## config.mk

```make
export PLATFORM = ihp-sg13g2
export DESIGN_NAME = mem_arbiter_rr
export DESIGN_NICKNAME = d
export VERILOG_FILES = /design/src/rtl/mem_arbiter_rr_pkg.sv /design/src/rtl/mem_arbiter_rr_rd_tag_fifo.sv /design/src/rtl/mem_arbiter_rr.sv
export SDC_FILE = /design/constraint.sdc
export NUM_CORES = 1
export LEC_CHECK = 0
export BUFFER_PORTS_ARGS = -buffer_cell sg13g2_buf_2
export CAP_MARGIN = 40
export CELL_PAD_IN_SITES_DETAIL_PLACEMENT = 1
export CELL_PAD_IN_SITES_GLOBAL_PLACEMENT = 1
export CORE_ASPECT_RATIO = 1.25
export CORE_MARGIN = 35
export CORE_UTILIZATION = 29
export CTS_BUF_LIST = sg13g2_buf_16
export DETAILED_ROUTE_END_ITERATION = 8
export PLACE_DENSITY = 0.95
export SKIP_LAST_GASP = 1
export SLEW_MARGIN = 10
export SYNTH_ARGS = -nofsm -noshare
export SYNTH_HDL_FRONTEND = slang
export SYNTH_SLANG_ARGS = --single-unit
```

## constraint.sdc

```tcl
create_clock -name i_clk -period 2.2 [get_ports i_clk]
set_input_delay 0.44 -clock i_clk [delete_from_list [all_inputs] [get_ports i_clk]]
set_output_delay 0.44 -clock i_clk [all_outputs]
set_load 0.005 [all_outputs]
```

## src/rtl/mem_arbiter_rr_pkg.sv

```systemverilog
// mem_arbiter_rr_pkg: shared state encoding, default bus sizing and helpers
// for the round-robin burst memory arbiter.
package mem_arbiter_rr_pkg;

    typedef enum logic {
        ST_IDLE,
        ST_WBURST
    } arb_state_t;

    localparam int DEF_BURST_LEN  = 4;
    localparam int DEF_DATA_W     = 64;
    localparam int DEF_ADDR_W     = 32;
    localparam int DEF_LINE_BYTES = DEF_BURST_LEN * DEF_DATA_W / 8;

    typedef logic [DEF_ADDR_W-1:0] bus_addr_t;
    typedef logic [DEF_DATA_W-1:0] bus_data_t;

    // Increment modulo n without relying on n being a power of two.
    function automatic int wrap_inc(input int v, input int n);
        return (v + 1 >= n) ? 0 : v + 1;
    endfunction

endpackage

```

## src/rtl/mem_arbiter_rr_rd_tag_fifo.sv

```systemverilog
// mem_arbiter_rr_rd_tag_fifo: in-order FIFO of channel ids for outstanding
// read bursts; DEPTH must be a power of two so the pointers wrap naturally.
module mem_arbiter_rr_rd_tag_fifo
    import mem_arbiter_rr_pkg::*;
#(
    parameter int ID_W  = 1,
    parameter int DEPTH = 4
) (
    input  logic            i_clk,
    input  logic            i_rst_n,
    input  logic            i_push,
    input  logic            i_pop,
    input  logic [ID_W-1:0] i_id,
    output logic            o_full,
    output logic            o_empty,
    output logic [ID_W-1:0] o_head
);

    localparam int PW = $clog2(DEPTH);

    logic [ID_W-1:0] r_mem [DEPTH];
    logic [PW-1:0]   r_wp;
    logic [PW-1:0]   r_rp;
    logic [PW:0]     r_cnt;

    always_ff @(posedge i_clk) begin
        if (i_push) r_mem[r_wp] <= i_id;
    end

    always_ff @(posedge i_clk or negedge i_rst_n) begin
        if (!i_rst_n) begin
            r_wp  <= '0;
            r_rp  <= '0;
            r_cnt <= '0;
        end else begin
            if (i_push) r_wp <= r_wp + 1'b1;
            if (i_pop) r_rp <= r_rp + 1'b1;
            r_cnt <= r_cnt + {{PW{1'b0}}, i_push} - {{PW{1'b0}}, i_pop};
        end
    end

    assign o_full  = (r_cnt == (PW+1)'(DEPTH));
    assign o_empty = (r_cnt == '0);
    assign o_head  = r_mem[r_rp];

endmodule

```

## src/rtl/mem_arbiter_rr.sv

```systemverilog
// mem_arbiter_rr: round-robin arbiter of NUM_CH requestors onto one burst
// memory port, with write-burst locking and in-order read response steering.
module mem_arbiter_rr
    import mem_arbiter_rr_pkg::*;
#(
    parameter int NUM_CH    = 2,
    parameter int BURST_LEN = DEF_BURST_LEN,
    parameter int MAX_OUTST = 4,
    parameter int ADDR_W    = DEF_ADDR_W,
    parameter int DATA_W    = DEF_DATA_W
) (
    input  logic                     i_clk,
    input  logic                     i_rst_n,
    input  logic [NUM_CH*ADDR_W-1:0] i_req_addr,
    input  logic [NUM_CH-1:0]        i_req_read,
    input  logic [NUM_CH-1:0]        i_req_write,
    input  logic [NUM_CH*DATA_W-1:0] i_req_wdata,
    output logic [NUM_CH-1:0]        o_req_ready,
    output logic [NUM_CH-1:0]        o_resp_rvalid,
    output logic [DATA_W-1:0]        o_resp_rdata,
    output logic [ADDR_W-1:0]        o_resp_raddr,
    output logic [ADDR_W-1:0]        o_bmem_addr,
    output logic                     o_bmem_read,
    output logic                     o_bmem_write,
    output logic [DATA_W-1:0]        o_bmem_wdata,
    input  logic                     i_bmem_ready,
    input  logic [ADDR_W-1:0]        i_bmem_raddr,
    input  logic [DATA_W-1:0]        i_bmem_rdata,
    input  logic                     i_bmem_rvalid,
    output logic                     o_protocol_err
);

    localparam int CH_W = $clog2(NUM_CH);
    localparam int BT_W = $clog2(BURST_LEN);

    arb_state_t       r_state;
    arb_state_t       w_state_nxt;
    logic [CH_W-1:0]  r_rr_ptr;
    logic [CH_W-1:0]  w_rr_nxt;
    logic [CH_W-1:0]  r_wlock;
    logic [CH_W-1:0]  w_wlock_nxt;
    logic [BT_W-1:0]  r_wbeat;
    logic [BT_W-1:0]  w_wbeat_nxt;
    logic [BT_W-1:0]  r_rbeat;
    logic             r_perr;

    logic [ADDR_W-1:0] w_addr  [NUM_CH];
    logic [DATA_W-1:0] w_wdata [NUM_CH];
    logic [NUM_CH-1:0] w_elig;
    logic [CH_W-1:0]   w_grant;
    logic              w_push;
    logic              w_pop;
    logic              w_full;
    logic              w_empty;
    logic [CH_W-1:0]   w_head;
    logic              w_rv;

    logic [NUM_CH-1:0] w_req_ready;
    logic [ADDR_W-1:0] w_bmem_addr;
    logic              w_bmem_read;
    logic              w_bmem_write;
    logic [DATA_W-1:0] w_bmem_wdata;

    function automatic logic [CH_W-1:0] rr_pick(input logic [NUM_CH-1:0] elig,
                                                input logic [CH_W-1:0]   ptr);
        logic [CH_W-1:0] pick;
        logic [CH_W-1:0] idx;
        logic            found;
        pick  = ptr;
        found = 1'b0;
        for (int k = 0; k < NUM_CH; k++) begin
            idx = CH_W'((int'(ptr) + k) % NUM_CH);
            if (!found && elig[idx]) begin
                pick  = idx;
                found = 1'b1;
            end
        end
        return pick;
    endfunction

    for (genvar c = 0; c < NUM_CH; c++) begin : g_ch
        assign w_addr[c]  = i_req_addr[c*ADDR_W +: ADDR_W];
        assign w_wdata[c] = i_req_wdata[c*DATA_W +: DATA_W];
    end

    // A pop in the same cycle does not make a full FIFO eligible again.
    assign w_elig  = i_req_write | (i_req_read & {NUM_CH{~w_full}});
    assign w_grant = rr_pick(w_elig, r_rr_ptr);

    always_comb begin
        w_state_nxt  = r_state;
        w_rr_nxt     = r_rr_ptr;
        w_wlock_nxt  = r_wlock;
        w_wbeat_nxt  = r_wbeat;
        w_req_ready  = '0;
        w_bmem_addr  = '0;
        w_bmem_read  = 1'b0;
        w_bmem_write = 1'b0;
        w_bmem_wdata = '0;
        w_push       = 1'b0;
        if (r_state == ST_WBURST) begin
            w_bmem_write         = 1'b1;
            w_bmem_addr          = w_addr[r_wlock];
            w_bmem_wdata         = w_wdata[r_wlock];
            w_req_ready[r_wlock] = i_bmem_ready;
            if (i_bmem_ready) begin
                w_wbeat_nxt = (r_wbeat == BT_W'(BURST_LEN-1)) ? '0 : r_wbeat + 1'b1;
                if (r_wbeat == BT_W'(BURST_LEN-1)) begin
                    w_state_nxt = ST_IDLE;
                    w_rr_nxt    = CH_W'(wrap_inc(int'(r_wlock), NUM_CH));
                end
            end
        end else if (|w_elig) begin
            w_bmem_addr          = w_addr[w_grant];
            w_req_ready[w_grant] = i_bmem_ready;
            if (i_req_write[w_grant]) begin
                w_bmem_write = 1'b1;
                w_bmem_wdata = w_wdata[w_grant];
                w_state_nxt  = ST_WBURST;
                w_wlock_nxt  = w_grant;
                w_wbeat_nxt  = BT_W'(i_bmem_ready);
            end else begin
                w_bmem_read = 1'b1;
                w_push      = i_bmem_ready;
                w_rr_nxt    = i_bmem_ready ? CH_W'(wrap_inc(int'(w_grant), NUM_CH)) : r_rr_ptr;
            end
        end
    end

    always_ff @(posedge i_clk or negedge i_rst_n) begin
        if (!i_rst_n) begin
            r_state  <= ST_IDLE;
            r_rr_ptr <= '0;
            r_wlock  <= '0;
            r_wbeat  <= '0;
        end else begin
            r_state  <= w_state_nxt;
            r_rr_ptr <= w_rr_nxt;
            r_wlock  <= w_wlock_nxt;
            r_wbeat  <= w_wbeat_nxt;
        end
    end

    // Returned beats belong to the oldest outstanding burst.
    assign w_rv  = i_bmem_rvalid & ~w_empty;
    assign w_pop = w_rv & (r_rbeat == BT_W'(BURST_LEN-1));

    always_ff @(posedge i_clk or negedge i_rst_n) begin
        if (!i_rst_n) begin
            r_rbeat <= '0;
            r_perr  <= 1'b0;
        end else begin
            if (w_rv) r_rbeat <= w_pop ? '0 : r_rbeat + 1'b1;
            if (i_bmem_rvalid && w_empty) r_perr <= 1'b1;
        end
    end

    mem_arbiter_rr_rd_tag_fifo #(
        .ID_W  (CH_W),
        .DEPTH (MAX_OUTST)
    ) u_tag_fifo (
        .i_clk   (i_clk),
        .i_rst_n (i_rst_n),
        .i_push  (w_push),
        .i_pop   (w_pop),
        .i_id    (w_grant),
        .o_full  (w_full),
        .o_empty (w_empty),
        .o_head  (w_head)
    );

    // Combinational outputs are forced low while reset is held.
    assign o_req_ready    = i_rst_n ? w_req_ready : '0;
    assign o_bmem_addr    = i_rst_n ? w_bmem_addr : '0;
    assign o_bmem_read    = i_rst_n & w_bmem_read;
    assign o_bmem_write   = i_rst_n & w_bmem_write;
    assign o_bmem_wdata   = i_rst_n ? w_bmem_wdata : '0;
    assign o_resp_rvalid  = w_rv ? (NUM_CH'(1) << w_head) : '0;
    assign o_resp_rdata   = i_rst_n ? i_bmem_rdata : '0;
    assign o_resp_raddr   = i_rst_n ? i_bmem_raddr : '0;
    assign o_protocol_err = r_perr;

endmodule

```

[Word level (Yosys, flattened, before mapping)]
Memories as Yosys holds them, arrays and structs flattened.
Index checks and enable logic that the tools add are counted.
Word-level totals
  flip-flop bits (word level): 15
  bits in writable memories: 4
  output and inout port bits: 199
  memories kept: 1
Cells by class
  add/sub/neg operators: 9
  magnitude comparators: 10
  eq/ne operators: 7
  shift-type cells: 1
  mux-type cells: 65
  bitwise gates (word level): 13
  reduce and logical (&&, ||, !) cells: 12
Memory list
  u_tag_fifo.r_mem: words 4, bits a word 1, rd ports 1, clocked after memory_dff 0, wr ports 1, line mem_arbiter_rr_rd_tag_fifo.sv:21  | logic [ID_W-1:0] r_mem [DEPTH];
Operators with widths (count)
  $mux W64: 11
  $mux W32: 10
  $mux W1: 32
  $mux W2: 10
  $add A2 B1 Y2 const B: 4
  $ge A2 B2 Y1 const B: 4
  $lt A1 B2 Y1 const B: 4
  $and A2 B2 Y2: 3
  $reduce_and A3 Y1: 2
  $reduce_and A5 Y1: 1
  $add A1 B1 Y2 const B: 2
  $and A1 B1 Y1: 4
  $eq A2 B2 Y1 const B: 2
  $logic_and A1 B1 Y1: 4
  $ne A2 B2 Y1 const B: 2
  $not A1 Y2: 2
  $reduce_bool A2 Y1: 2
  $add A3 B1 Y3: 1
  $eq A3 B3 Y1 const B: 1
  $logic_not A3 Y1: 1
  $ne A3 B2 Y1 const B: 1
  $not A1 Y1: 3
  $sub A3 B1 Y3: 1
  $demux W1 S1: 2
  other kinds (7): 8

[Longest topological paths before layout]
Gate-level depths: netlist of the first run.
  depth after elaboration: 18
  gate-level depth with buffers: 9
  gate-level depth less buffers: 6

[By module]
A second synthesis of the first run with hierarchy kept.
Unflattened totals
  cell total of the unflattened synthesis: 504
  area total of the unflattened synthesis: 5515.6 µm²
Modules (own cells, without submodules)
  mem_arbiter_rr: instances 1, cells each 462, area each 4564.9 µm², sequential area each 391.9 µm²
  mem_arbiter_rr_rd_tag_fifo: instances 1, cells each 42, area each 950.7 µm², sequential area each 538.9 µm²

[Least setup slack after synthesis of the first run]
OpenSTA, ideal clock, no wires.
  path kind: input to output
  start: input port i_req_read[1]
  end: output port o_bmem_wdata[10]
  data arrival time: 1263 ps
  required time: 1760 ps
  path slack: 497 ps
  stages: 8
  cell sequence: nor2b_2 > a22oi_1 > o21ai_1 > and2_2 > buf_16 > buf_16 > nor3_2 > a21o_1
Between the ends
  cells in the longest elaborated chain, start to end: 16
Ends and longest elaborated chain
  start, declared: line mem_arbiter_rr.sv:15  | input logic [NUM_CH-1:0] i_req_read,
  $and A2 B2 Y2 (*): line mem_arbiter_rr.sv:87  | assign w_elig = i_req_write | (i_req_read & {NUM_CH{~w_full}});
  $or A2 B2 Y2 (*): line mem_arbiter_rr.sv:87
  $mux W1 (not written as such) (2 in series): line mem_arbiter_rr.sv:73  | if (!found && elig[idx]) begin
  $mux W1: line mem_arbiter_rr.sv:73
  $logic_not A1 Y1: line mem_arbiter_rr.sv:73
  $logic_and A1 B1 Y1: line mem_arbiter_rr.sv:73
  $mux W1: line mem_arbiter_rr.sv:73
  $not A1 Y2 (not written as such): line mem_arbiter_rr.sv:118  | w_bmem_wdata = w_wdata[w_grant];
  $mux W64 (not written as such) (3 in series): line mem_arbiter_rr.sv:118
  $mux W64: line mem_arbiter_rr.sv:116  | if (i_req_write[w_grant]) begin
  $mux W64 (*): line mem_arbiter_rr.sv:113  | end else if (|w_elig) begin
  $mux W64 (*): line mem_arbiter_rr.sv:101  | if (r_state == ST_WBURST) begin
  $mux W64 (*): line mem_arbiter_rr.sv:177  | assign o_bmem_wdata = i_rst_n ? w_bmem_wdata : '0;
  end, declared: line mem_arbiter_rr.sv:25  | output logic [DATA_W-1:0] o_bmem_wdata,
Every way passes the cells marked *; elsewhere a longest branch is shown, timed or not. The select of a mux whose other input is x is not followed.

[Final worst setup path of the first run]
  start: input port i_req_write[0]
  end: output port o_bmem_addr[3]
Between the ends
  cells in the longest elaborated chain, start to end: 14
Ends and longest elaborated chain
  start, declared: line mem_arbiter_rr.sv:16  | input logic [NUM_CH-1:0] i_req_write,
  $or A2 B2 Y2 (*): line mem_arbiter_rr.sv:87
  $mux W1 (not written as such) (2 in series): line mem_arbiter_rr.sv:73
  $mux W1: line mem_arbiter_rr.sv:73
  $logic_not A1 Y1: line mem_arbiter_rr.sv:73
  $logic_and A1 B1 Y1: line mem_arbiter_rr.sv:73
  $mux W1: line mem_arbiter_rr.sv:73
  $not A1 Y2 (not written as such): line mem_arbiter_rr.sv:114  | w_bmem_addr = w_addr[w_grant];
  $mux W32 (not written as such) (3 in series): line mem_arbiter_rr.sv:114
  $mux W32 (*): line mem_arbiter_rr.sv:113
  $mux W32 (*): line mem_arbiter_rr.sv:101
  $mux W32 (*): line mem_arbiter_rr.sv:174  | assign o_bmem_addr = i_rst_n ? w_bmem_addr : '0;
  end, declared: line mem_arbiter_rr.sv:22  | output logic [ADDR_W-1:0] o_bmem_addr,
Marks and branches as above.

==> results of run 1 <==
metal layers:
metal   share of wire, %  global-route usage [%]  vias to the layer above
Metal5                 0                       0                        -
Metal4               1.6                  0.1693                        0
Metal1                 -                       -                     3280
Metal2                49                   23.62                     3088
Metal3                50                   18.41                      117
layout by cell type, fill, tap and decap left out, types with 3 or more instances in the layout:
master	Yosys	layout
sg13g2_nand4_1	3	3
sg13g2_tiehi	1	4
sg13g2_nor2b_1	35	35
sg13g2_o21ai_1	8	8
sg13g2_dfrbpq_1	19	19
sg13g2_nand2_1	104	104
sg13g2_nor3_2	61	61
sg13g2_nor2_2	5	5
sg13g2_buf_2	5	509
sg13g2_mux2_1	7	7
sg13g2_inv_1	5	6
sg13g2_nor3_1	5	5
sg13g2_and2_1	102	102
sg13g2_xnor2_1	8	8
sg13g2_nor2_1	9	9
sg13g2_nand3_1	4	4
sg13g2_a21o_1	66	66
sg13g2_a221oi_1	33	33
sg13g2_buf_16	14	5
sg13g2_buf_8	7	9
sg13g2_nand2b_1	36	36
sg13g2_a21oi_1	40	40
sg13g2_buf_1	33	90
layout make-up:
class | instances | area, um2 | area share, %
clock buffer | 5 | 226.8 | 1.811
inverter | 6 | 34.47 | 0.2752
timing repair buffer | 609 | 5498 | 43.89
clock inverter | 1 | 5.443 | 0.04346
multi-input combinational | 543 | 5801 | 46.31
tie | 4 | 29.03 | 0.2318
sequential | 19 | 930.8 | 7.432
cell usage after synthesis, types with 3 or more instances:
library cell	n
sg13g2_a21o_1	66
sg13g2_a21oi_1	40
sg13g2_a221oi_1	33
sg13g2_and2_1	102
sg13g2_buf_1	33
sg13g2_buf_16	14
sg13g2_buf_2	5
sg13g2_buf_4	9
sg13g2_buf_8	7
sg13g2_dfrbpq_1	19
sg13g2_inv_1	5
sg13g2_mux2_1	7
sg13g2_nand2_1	104
sg13g2_nand2b_1	36
sg13g2_nand3_1	4
sg13g2_nand4_1	3
sg13g2_nor2_1	9
sg13g2_nor2_2	5
sg13g2_nor2b_1	35
sg13g2_nor3_1	5
sg13g2_nor3_2	61
sg13g2_o21ai_1	8
sg13g2_xnor2_1	8
path summary, 6_finish.rpt:
path                                          startpoint                        endpoint  slack [ns]
hold reg to reg               o_protocol_err$_DFFE_PN0P_      o_protocol_err$_DFFE_PN0P_        0.29
hold / removal                o_protocol_err$_DFFE_PN0P_      o_protocol_err$_DFFE_PN0P_        0.29
setup reg to reg           u_tag_fifo.r_cnt[2]$_DFF_PN0_   u_tag_fifo.r_mem[2]$_DFFE_PP_        0.85
max in group asynchronous                        i_rst_n      o_protocol_err$_DFFE_PN0P_        1.10
min in group asynchronous                        i_rst_n  u_tag_fifo.r_wp[1]$_DFFE_PN0P_        0.81
setup / recovery                          i_req_write[0]                  o_bmem_addr[3]        0.07
report_power, final:
group	total (uW)	switching [uW]	internal, uW
clock network	447	115	332
registers	784	110	674
logic	3450	1820	1620
registers in the layout, indices dropped and copies added, names as in the netlist:
name	count
r_wbeat	2
o_protocol_err	1
r_rbeat	2
u_tag_fifo.r_wp	2
u_tag_fifo.r_rp	2
u_tag_fifo.r_mem	4
r_rr_ptr	1
r_wlock	1
r_state	1
u_tag_fifo.r_cnt	3
worst register-to-register path, delay by kind of cell (launching register included):
family,cells,stage delay (ns)
AOI/OAI and AO/OA,2,0.31
buffers and inverters,1,0.10
DFF,1,0.25
muxes,1,0.17
and+or+nand+nor,3,0.41
kinds of logic after synthesis:
group | after synthesis
other | 1
AND/OR/NAND/NOR | 373
XOR/XNOR | 9
buffers and inverters | 74
flip-flops | 19
multiplexers | 9
AO/OA/AOI/OAI | 152
timing repair:
action | 4_1_cts | 5_1_grt
setup buffers | 0 | 5
endpoints found under the setup margin | 0 | 17
hold buffers | 0 | 0
per-stage QoR:
step / instance area [um2] / util (%) / setup slack (ns)
2_1_floorplan: 8011 / - / 0.4972
3_3_place_gp: 12250 / 45.54 / 0.1726
3_5_place_dp: 12250 / 45.54 / 0.08272
4_1_cts: 12490 / 46.40 / 0.06275
5_1_grt: 12520 / 46.54 / -0.004523
6_report: 12520 / 46.54 / 0.06728
==> metrics.txt, run 1 <==
# TYPE chip_impl_metric gauge
chip_impl_metric{name="buffer_ports.inserted",unit=""} 494
chip_impl_metric{name="synth_cell_type_count",unit=""} 38
chip_impl_metric{name="leakage",unit="uW"} 0.8471
chip_impl_metric{name="holdWs",unit="ns"} 0.2924
chip_impl_metric{name="worst_path_largest_cell_delay",unit="ns"} 0.17
chip_impl_metric{name="route.detailed.wl_per_inst",unit="um"} 39.16
chip_impl_metric{name="grt_max_degree",unit=""} 9
chip_impl_info{name="outcome",value="finished, final reports clean"} 1
chip_impl_metric{name="synth_area",unit="mm2"} 0.007989
chip_impl_info{name="ordered_list_of_cells_on_the_worst_path",value="buf_2 > nor2b_1 > a21o_2 > a21oi_2 > buf_2 > and2_1 > buf_8 > buf_1 > a221oi_1 > nor2b_1 > buf_2"} 1
chip_impl_metric{name="final_net_count",unit=""} 1484
chip_impl_metric{name="syn_to_final_growth",unit="%"} 56.78
chip_impl_metric{name="instance_count_of_the_mapped_netlist",unit=""} 637
chip_impl_metric{name="period_needed",unit="ns"} 2.133
chip_impl_metric{name="synthesis.yosys.warnings",unit=""} 1
chip_impl_info{name="critPathCaptureType",value="output port"} 1
chip_impl_metric{name="setup_violations",unit=""} 0
chip_impl_metric{name="nWellTaps",unit=""} 0
chip_impl_info{name="timing.setup.critical_path_class",value="input pin to output port"} 1
chip_impl_metric{name="wl_metal4",unit="um"} 763
chip_impl_metric{name="cap_viol_max_count",unit=""} 0
chip_impl_metric{name="dp_cells",unit=""} 1176
chip_impl_metric{name="gp_congestion",unit=""} 0.6886
chip_impl_metric{name="clock-sinks",unit=""} 19
chip_impl_metric{name="post_synth_xor_area_fraction",unit="%"} 1.635
chip_impl_metric{name="cts-buffers-inserted",unit=""} 5
chip_impl_metric{name="grt_overflow",unit=""} 0
chip_impl_metric{name="instances_no_fill",unit=""} 1187
chip_impl_metric{name="finalSetupTns",unit="ns"} 0
chip_impl_metric{name="final.setup_skew",unit="ns"} 0.002401
chip_impl_metric{name="design.die.area",unit="mm2"} 0.05583
chip_impl_metric{name="drc",unit=""} 0
chip_impl_metric{name="peakVddDrop",unit="mV"} 6.170
chip_impl_metric{name="maxClockFrequency",unit="GHz"} 0.4689
chip_impl_metric{name="detailedRoute.firstIterationViolations",unit=""} 395
chip_impl_metric{name="viasPerCell",unit=""} 5.463
chip_impl_metric{name="layout-drive-gt1-share",unit="%"} 50.63
chip_impl_metric{name="timing.hold.worst_path_depth",unit=""} 1
chip_impl_metric{name="final_wirelength",unit="um"} 46480
chip_impl_info{name="synth-main-ff-cell",value="sg13g2_dfrbpq_1"} 1
chip_impl_metric{name="layout_worst_path_cycle_share",unit="%"} 96.94
chip_impl_metric{name="core",unit="mm2"} 0.02691
chip_impl_metric{name="clockBufferDepth",unit=""} 2
chip_impl_metric{name="netlist.area_leader.share",unit="%"} 12.47
chip_impl_metric{name="power-per-cell-area",unit="mW/mm2"} 373.5
chip_impl_metric{name="synth_sequential_area_ratio",unit="%"} 11.65
chip_impl_info{name="synth.area.top_cells",value="sg13g2_nor3_2, sg13g2_dfrbpq_1, sg13g2_and2_1, sg13g2_a21o_1, sg13g2_nand2_1"} 1
chip_impl_metric{name="hpwl",unit="um"} 42570
chip_impl_metric{name="dr.pass1.iters",unit=""} 4
chip_impl_metric{name="fp-row-count",unit=""} 48
chip_impl_metric{name="antenna_found_initial",unit=""} 0
chip_impl_info{name="worst_setup_sp_type",value="input pin"} 1
chip_impl_metric{name="synth-simple-area-share",unit="%"} 45.90
chip_impl_info{name="kind_of_cell_adding_the_most_delay_to_the_critical_path",value="buffers and inverters"} 1
chip_impl_metric{name="drv_fanout",unit=""} 0
chip_impl_metric{name="boundaryPins",unit=""} 495
chip_impl_metric{name="chipWidth",unit="um"} 218.5
chip_impl_metric{name="timing.max_slew.rel_slack",unit="%"} 89.79
chip_impl_info{name="cts_tree",value="built"} 1
chip_impl_metric{name="initial_cell_density_of_the_core",unit="%"} 29.69
chip_impl_info{name="holdCritPathClass",value="flop to flop"} 1
chip_impl_metric{name="timing.critical_path.arrival",unit="ns"} 1.69
chip_impl_metric{name="fp.dieH",unit="um"} 255.6
chip_impl_info{name="main_combinational_cell_family_by_area_after_synthesis",value="simple AND/OR/NAND/NOR gates"} 1
chip_impl_metric{name="crit_fanout",unit=""} 8
chip_impl_metric{name="synth_seq_cells",unit=""} 19
chip_impl_metric{name="detailroute.via_count",unit=""} 6485
chip_impl_info{name="crit_path_top_delay_cell",value="sg13g2_a21o_2"} 1
chip_impl_metric{name="timing.final.max_slew_violations",unit=""} 0
chip_impl_metric{name="cts_repair_resize_count",unit=""} 0
chip_impl_info{name="cp_common_cell",value="sg13g2_buf_2"} 1
chip_impl_metric{name="critical_path_depth",unit=""} 11
chip_impl_metric{name="nFillCells",unit=""} 2196
chip_impl_metric{name="timing_worst_slew_pin_value",unit="ns"} 0.2560
chip_impl_info{name="synth_area_leader_cell",value="sg13g2_nor3_2"} 1
chip_impl_info{name="root_buffer",value="sg13g2_buf_16"} 1
chip_impl_metric{name="grt_pass1_wl",unit="um"} 62370
chip_impl_metric{name="first_global_vias",unit=""} 6696
chip_impl_metric{name="clk_latency",unit="ns"} 0.14
chip_impl_metric{name="groute.usage.overall",unit="%"} 10.43
chip_impl_metric{name="cts.htree.levels",unit=""} 2
chip_impl_metric{name="routedLengthmetal2",unit="um"} 22560
chip_impl_metric{name="critPathRequiredTime",unit="ns"} 1.76
chip_impl_metric{name="antenna_violating_nets_post_route",unit=""} 0
chip_impl_metric{name="report.final.hold_viol_count",unit=""} 0
chip_impl_metric{name="avgSynthCellArea",unit="um2"} 12.54
chip_impl_metric{name="yosys-mux-area-fraction",unit="%"} 2.317
chip_impl_metric{name="reg2reg_depth",unit=""} 7
chip_impl_metric{name="total_power",unit="uW"} 4678
chip_impl_metric{name="detailroute.wirelength.metal3",unit="um"} 23160
chip_impl_metric{name="path_buf_inv",unit=""} 5
chip_impl_metric{name="clkSlewWorstSetupHoldPaths",unit="ns"} 0.02
chip_impl_metric{name="antenna_cells",unit=""} 0
chip_impl_metric{name="fraction_of_the_mapped_netlist_area_in_compound_gates",unit="%"} 22.76
(Power assumes the default switching activity.)
==> run 2: changes to the inputs <==
- CORE_ASPECT_RATIO: 1.25 -> default
==> run 2 against run 1 <==
Effect of this change:
- register-to-register slack got worse by 0.70 ns
- clock-buffer cell count did not move
- final cell count rose by 2.2%
- power rose by 4.5%
- via count rose by 9.2%
- critical path type unchanged
- largest power group unchanged
==> metrics.txt, run 2 (same netlist as run 1, synthesis figures left out) <==
# TYPE chip_impl_metric gauge
chip_impl_metric{name="setup_violations",unit=""} 0
chip_impl_metric{name="timing.critical_path.arrival",unit="ns"} 1.73
chip_impl_metric{name="buffer_ports.inserted",unit=""} 494
chip_impl_metric{name="crit_fanout",unit=""} 7
chip_impl_metric{name="antenna_cells",unit=""} 0
chip_impl_metric{name="clk_latency",unit="ns"} 0.14
chip_impl_metric{name="final.setup_skew",unit="ns"} 0.002391
chip_impl_metric{name="timing.max_slew.rel_slack",unit="%"} 89.09
chip_impl_info{name="cts_tree",value="built"} 1
chip_impl_metric{name="detailedRoute.firstIterationViolations",unit=""} 496
chip_impl_info{name="mostFrequentLayoutCells",value="sg13g2_buf_2, sg13g2_buf_1, sg13g2_nand2_1"} 1
chip_impl_metric{name="syn_to_final_growth",unit="%"} 58.94
chip_impl_info{name="rsz_0062_raised_after_global_routing",value="true"} 1
chip_impl_metric{name="first_global_vias",unit=""} 6845
chip_impl_metric{name="chipWidth",unit="um"} 236.0
chip_impl_metric{name="design.die.area",unit="mm2"} 0.05568
chip_impl_metric{name="route.detailed.wl_per_inst",unit="um"} 42.28
chip_impl_info{name="largestRegisters",value="u_tag_fifo.r_mem x4, u_tag_fifo.r_cnt x3"} 1
chip_impl_metric{name="grt_pass1_wl",unit="um"} 65650
chip_impl_metric{name="dr.pass1.iters",unit=""} 4
chip_impl_metric{name="wl_metal4",unit="um"} 1290
chip_impl_metric{name="power-per-cell-area",unit="mW/mm2"} 385.0
chip_impl_metric{name="grt_max_degree",unit=""} 9
chip_impl_metric{name="final_net_count",unit=""} 1510
chip_impl_metric{name="viasPerCell",unit=""} 5.836
chip_impl_metric{name="nWellTaps",unit=""} 0
chip_impl_metric{name="core",unit="mm2"} 0.02692
chip_impl_metric{name="total_power",unit="uW"} 4889
chip_impl_metric{name="clockBufferDepth",unit=""} 2
chip_impl_metric{name="period_needed",unit="ns"} 2.167
chip_impl_metric{name="drc",unit=""} 0
chip_impl_metric{name="report.final.hold_viol_count",unit=""} 0
chip_impl_info{name="worst_setup_sp_type",value="input pin"} 1
chip_impl_metric{name="holdWs",unit="ns"} 0.2861
chip_impl_metric{name="cts-buffers-inserted",unit=""} 5
chip_impl_metric{name="timing_worst_slew_pin_value",unit="ns"} 0.2735
chip_impl_metric{name="final.setup.worst_slack",unit="ns"} 0.03344
chip_impl_metric{name="maxClockFrequency",unit="GHz"} 0.4616
chip_impl_metric{name="detailroute.wirelength.metal3",unit="um"} 20900
chip_impl_metric{name="grt_overflow",unit=""} 0
chip_impl_metric{name="leakage",unit="uW"} 0.8331
chip_impl_metric{name="clkSlewWorstSetupHoldPaths",unit="ns"} 0.02
chip_impl_info{name="holdCritPathClass",value="flop to flop"} 1
chip_impl_info{name="mostFrequentLayoutCell",value="sg13g2_buf_2"} 1
chip_impl_metric{name="boundaryPins",unit=""} 495
chip_impl_metric{name="drv_fanout",unit=""} 0
chip_impl_metric{name="routedLengthmetal2",unit="um"} 29100
chip_impl_info{name="timing.setup.critical_path_class",value="input pin to output port"} 1
chip_impl_metric{name="clock-sinks",unit=""} 19
chip_impl_metric{name="gp_congestion",unit=""} 0.6464
chip_impl_metric{name="fp.dieH",unit="um"} 236.0
chip_impl_info{name="root_buffer",value="sg13g2_buf_16"} 1
chip_impl_metric{name="antenna_violating_nets_post_route",unit=""} 0
chip_impl_metric{name="preCtsSetupSlack",unit="ns"} 0.03708
chip_impl_metric{name="layout_worst_path_cycle_share",unit="%"} 98.48
chip_impl_metric{name="detailroute.via_count",unit=""} 7079
chip_impl_metric{name="groute.usage.overall",unit="%"} 11.24
chip_impl_metric{name="fp-row-count",unit=""} 43
chip_impl_metric{name="layout-drive-gt1-share",unit="%"} 49.63
chip_impl_metric{name="timing.final.max_slew_violations",unit=""} 0
chip_impl_metric{name="final_wirelength",unit="um"} 51290
chip_impl_metric{name="hpwl",unit="um"} 45180
chip_impl_metric{name="antenna_found_initial",unit=""} 0
chip_impl_metric{name="cap_viol_max_count",unit=""} 0
chip_impl_info{name="outcome",value="finished, final reports clean"} 1
chip_impl_metric{name="critPathRequiredTime",unit="ns"} 1.76
chip_impl_info{name="top_register",value="u_tag_fifo.r_mem"} 1
chip_impl_metric{name="largest_register_ffs",unit=""} 4
chip_impl_metric{name="initial_cell_density_of_the_core",unit="%"} 29.68
chip_impl_info{name="critPathCaptureType",value="output port"} 1
chip_impl_metric{name="peakVddDrop",unit="mV"} 9.472
chip_impl_metric{name="cts.htree.levels",unit=""} 2
-- run 2: final cells by class --
| type | instances | area [um2] |
|---|---|---|
| fillers | 2169 | 14220 |
| multi-input cells | 543 | 5801 |
| repair buffers | 635 | 5670 |
| flip-flops and latches | 19 | 930.8 |
| clock buffers | 5 | 226.8 |
| inverters | 6 | 34.47 |
| tie cells | 4 | 29.03 |
| clock inverters | 1 | 5.443 |
-- run 2: power breakdown --
| group | total (uW) | internal [uW] | switching [uW] |
|---|---|---|---|
| logic | 3620 | 1680 | 1940 |
| registers | 802 | 673 | 128 |
| clock network | 466 | 332 | 133 |
-- run 2: worst paths after layout --
path	endpoint	startpoint	cells past startpoint	slack, ns
max reg2reg	r_wlock$_DFFE_PN0P_	r_rr_ptr$_DFFE_PN0P_	19	0.15
min reg2reg	o_protocol_err$_DFFE_PN0P_	o_protocol_err$_DFFE_PN0P_	1	0.29
min	o_protocol_err$_DFFE_PN0P_	o_protocol_err$_DFFE_PN0P_	1	0.29
max in group asynchronous	u_tag_fifo.r_cnt[2]$_DFF_PN0_	i_rst_n	3	1.09
max	o_bmem_addr[1]	i_req_write[0]	9	0.03
min in group asynchronous	r_rbeat[0]$_DFFE_PN0P_	i_rst_n	3	0.89
-- run 2: routing by layer --
layer	share of wire [%]	vias to the layer above	GRT usage [%]
Metal1	-	3332	-
Metal3	41	226	16.41
Metal5	0	-	0
Metal4	2.5	0	0.03127
Metal2	57	3521	29.97
-- run 2: per-stage QoR --
| step | std cells | TNS (ns) | cell area (um2) | util (%) |
|---|---|---|---|---|
| 2_1_floorplan | 640 | 0 | 8011 | - |
| 5_1_grt | 1213 | -0.4727 | 12700 | 47.17 |
| 3_3_place_gp | 1177 | 0 | 12230 | 45.45 |
| 3_5_place_dp | 1178 | 0 | 12240 | 45.47 |
| 6_report | 1213 | 0 | 12700 | 47.17 |
| 4_1_cts | 1184 | 0 | 12470 | 46.34 |
-- run 2: worst max-delay path, cell delays in order --
cell and delay [ns]:
sg13g2_buf_2 0.09, sg13g2_nor2b_1 0.07, sg13g2_a21o_2 0.17, sg13g2_a21oi_2 0.14, sg13g2_and2_1 0.22, sg13g2_buf_1 0.17
sg13g2_a221oi_1 0.16, sg13g2_nor2b_1 0.14, sg13g2_buf_2 0.13
-- run 2: timing repair --
| item | in CTS | in global routing |
|---|---|---|
| setup buffers | 0 | 29 |
| hold buffers | 0 | 0 |
| endpoints found under the setup margin | 0 | 48 |
| endpoints found under the hold margin | 0 | 0 |
| resized for setup | 0 | 6 |
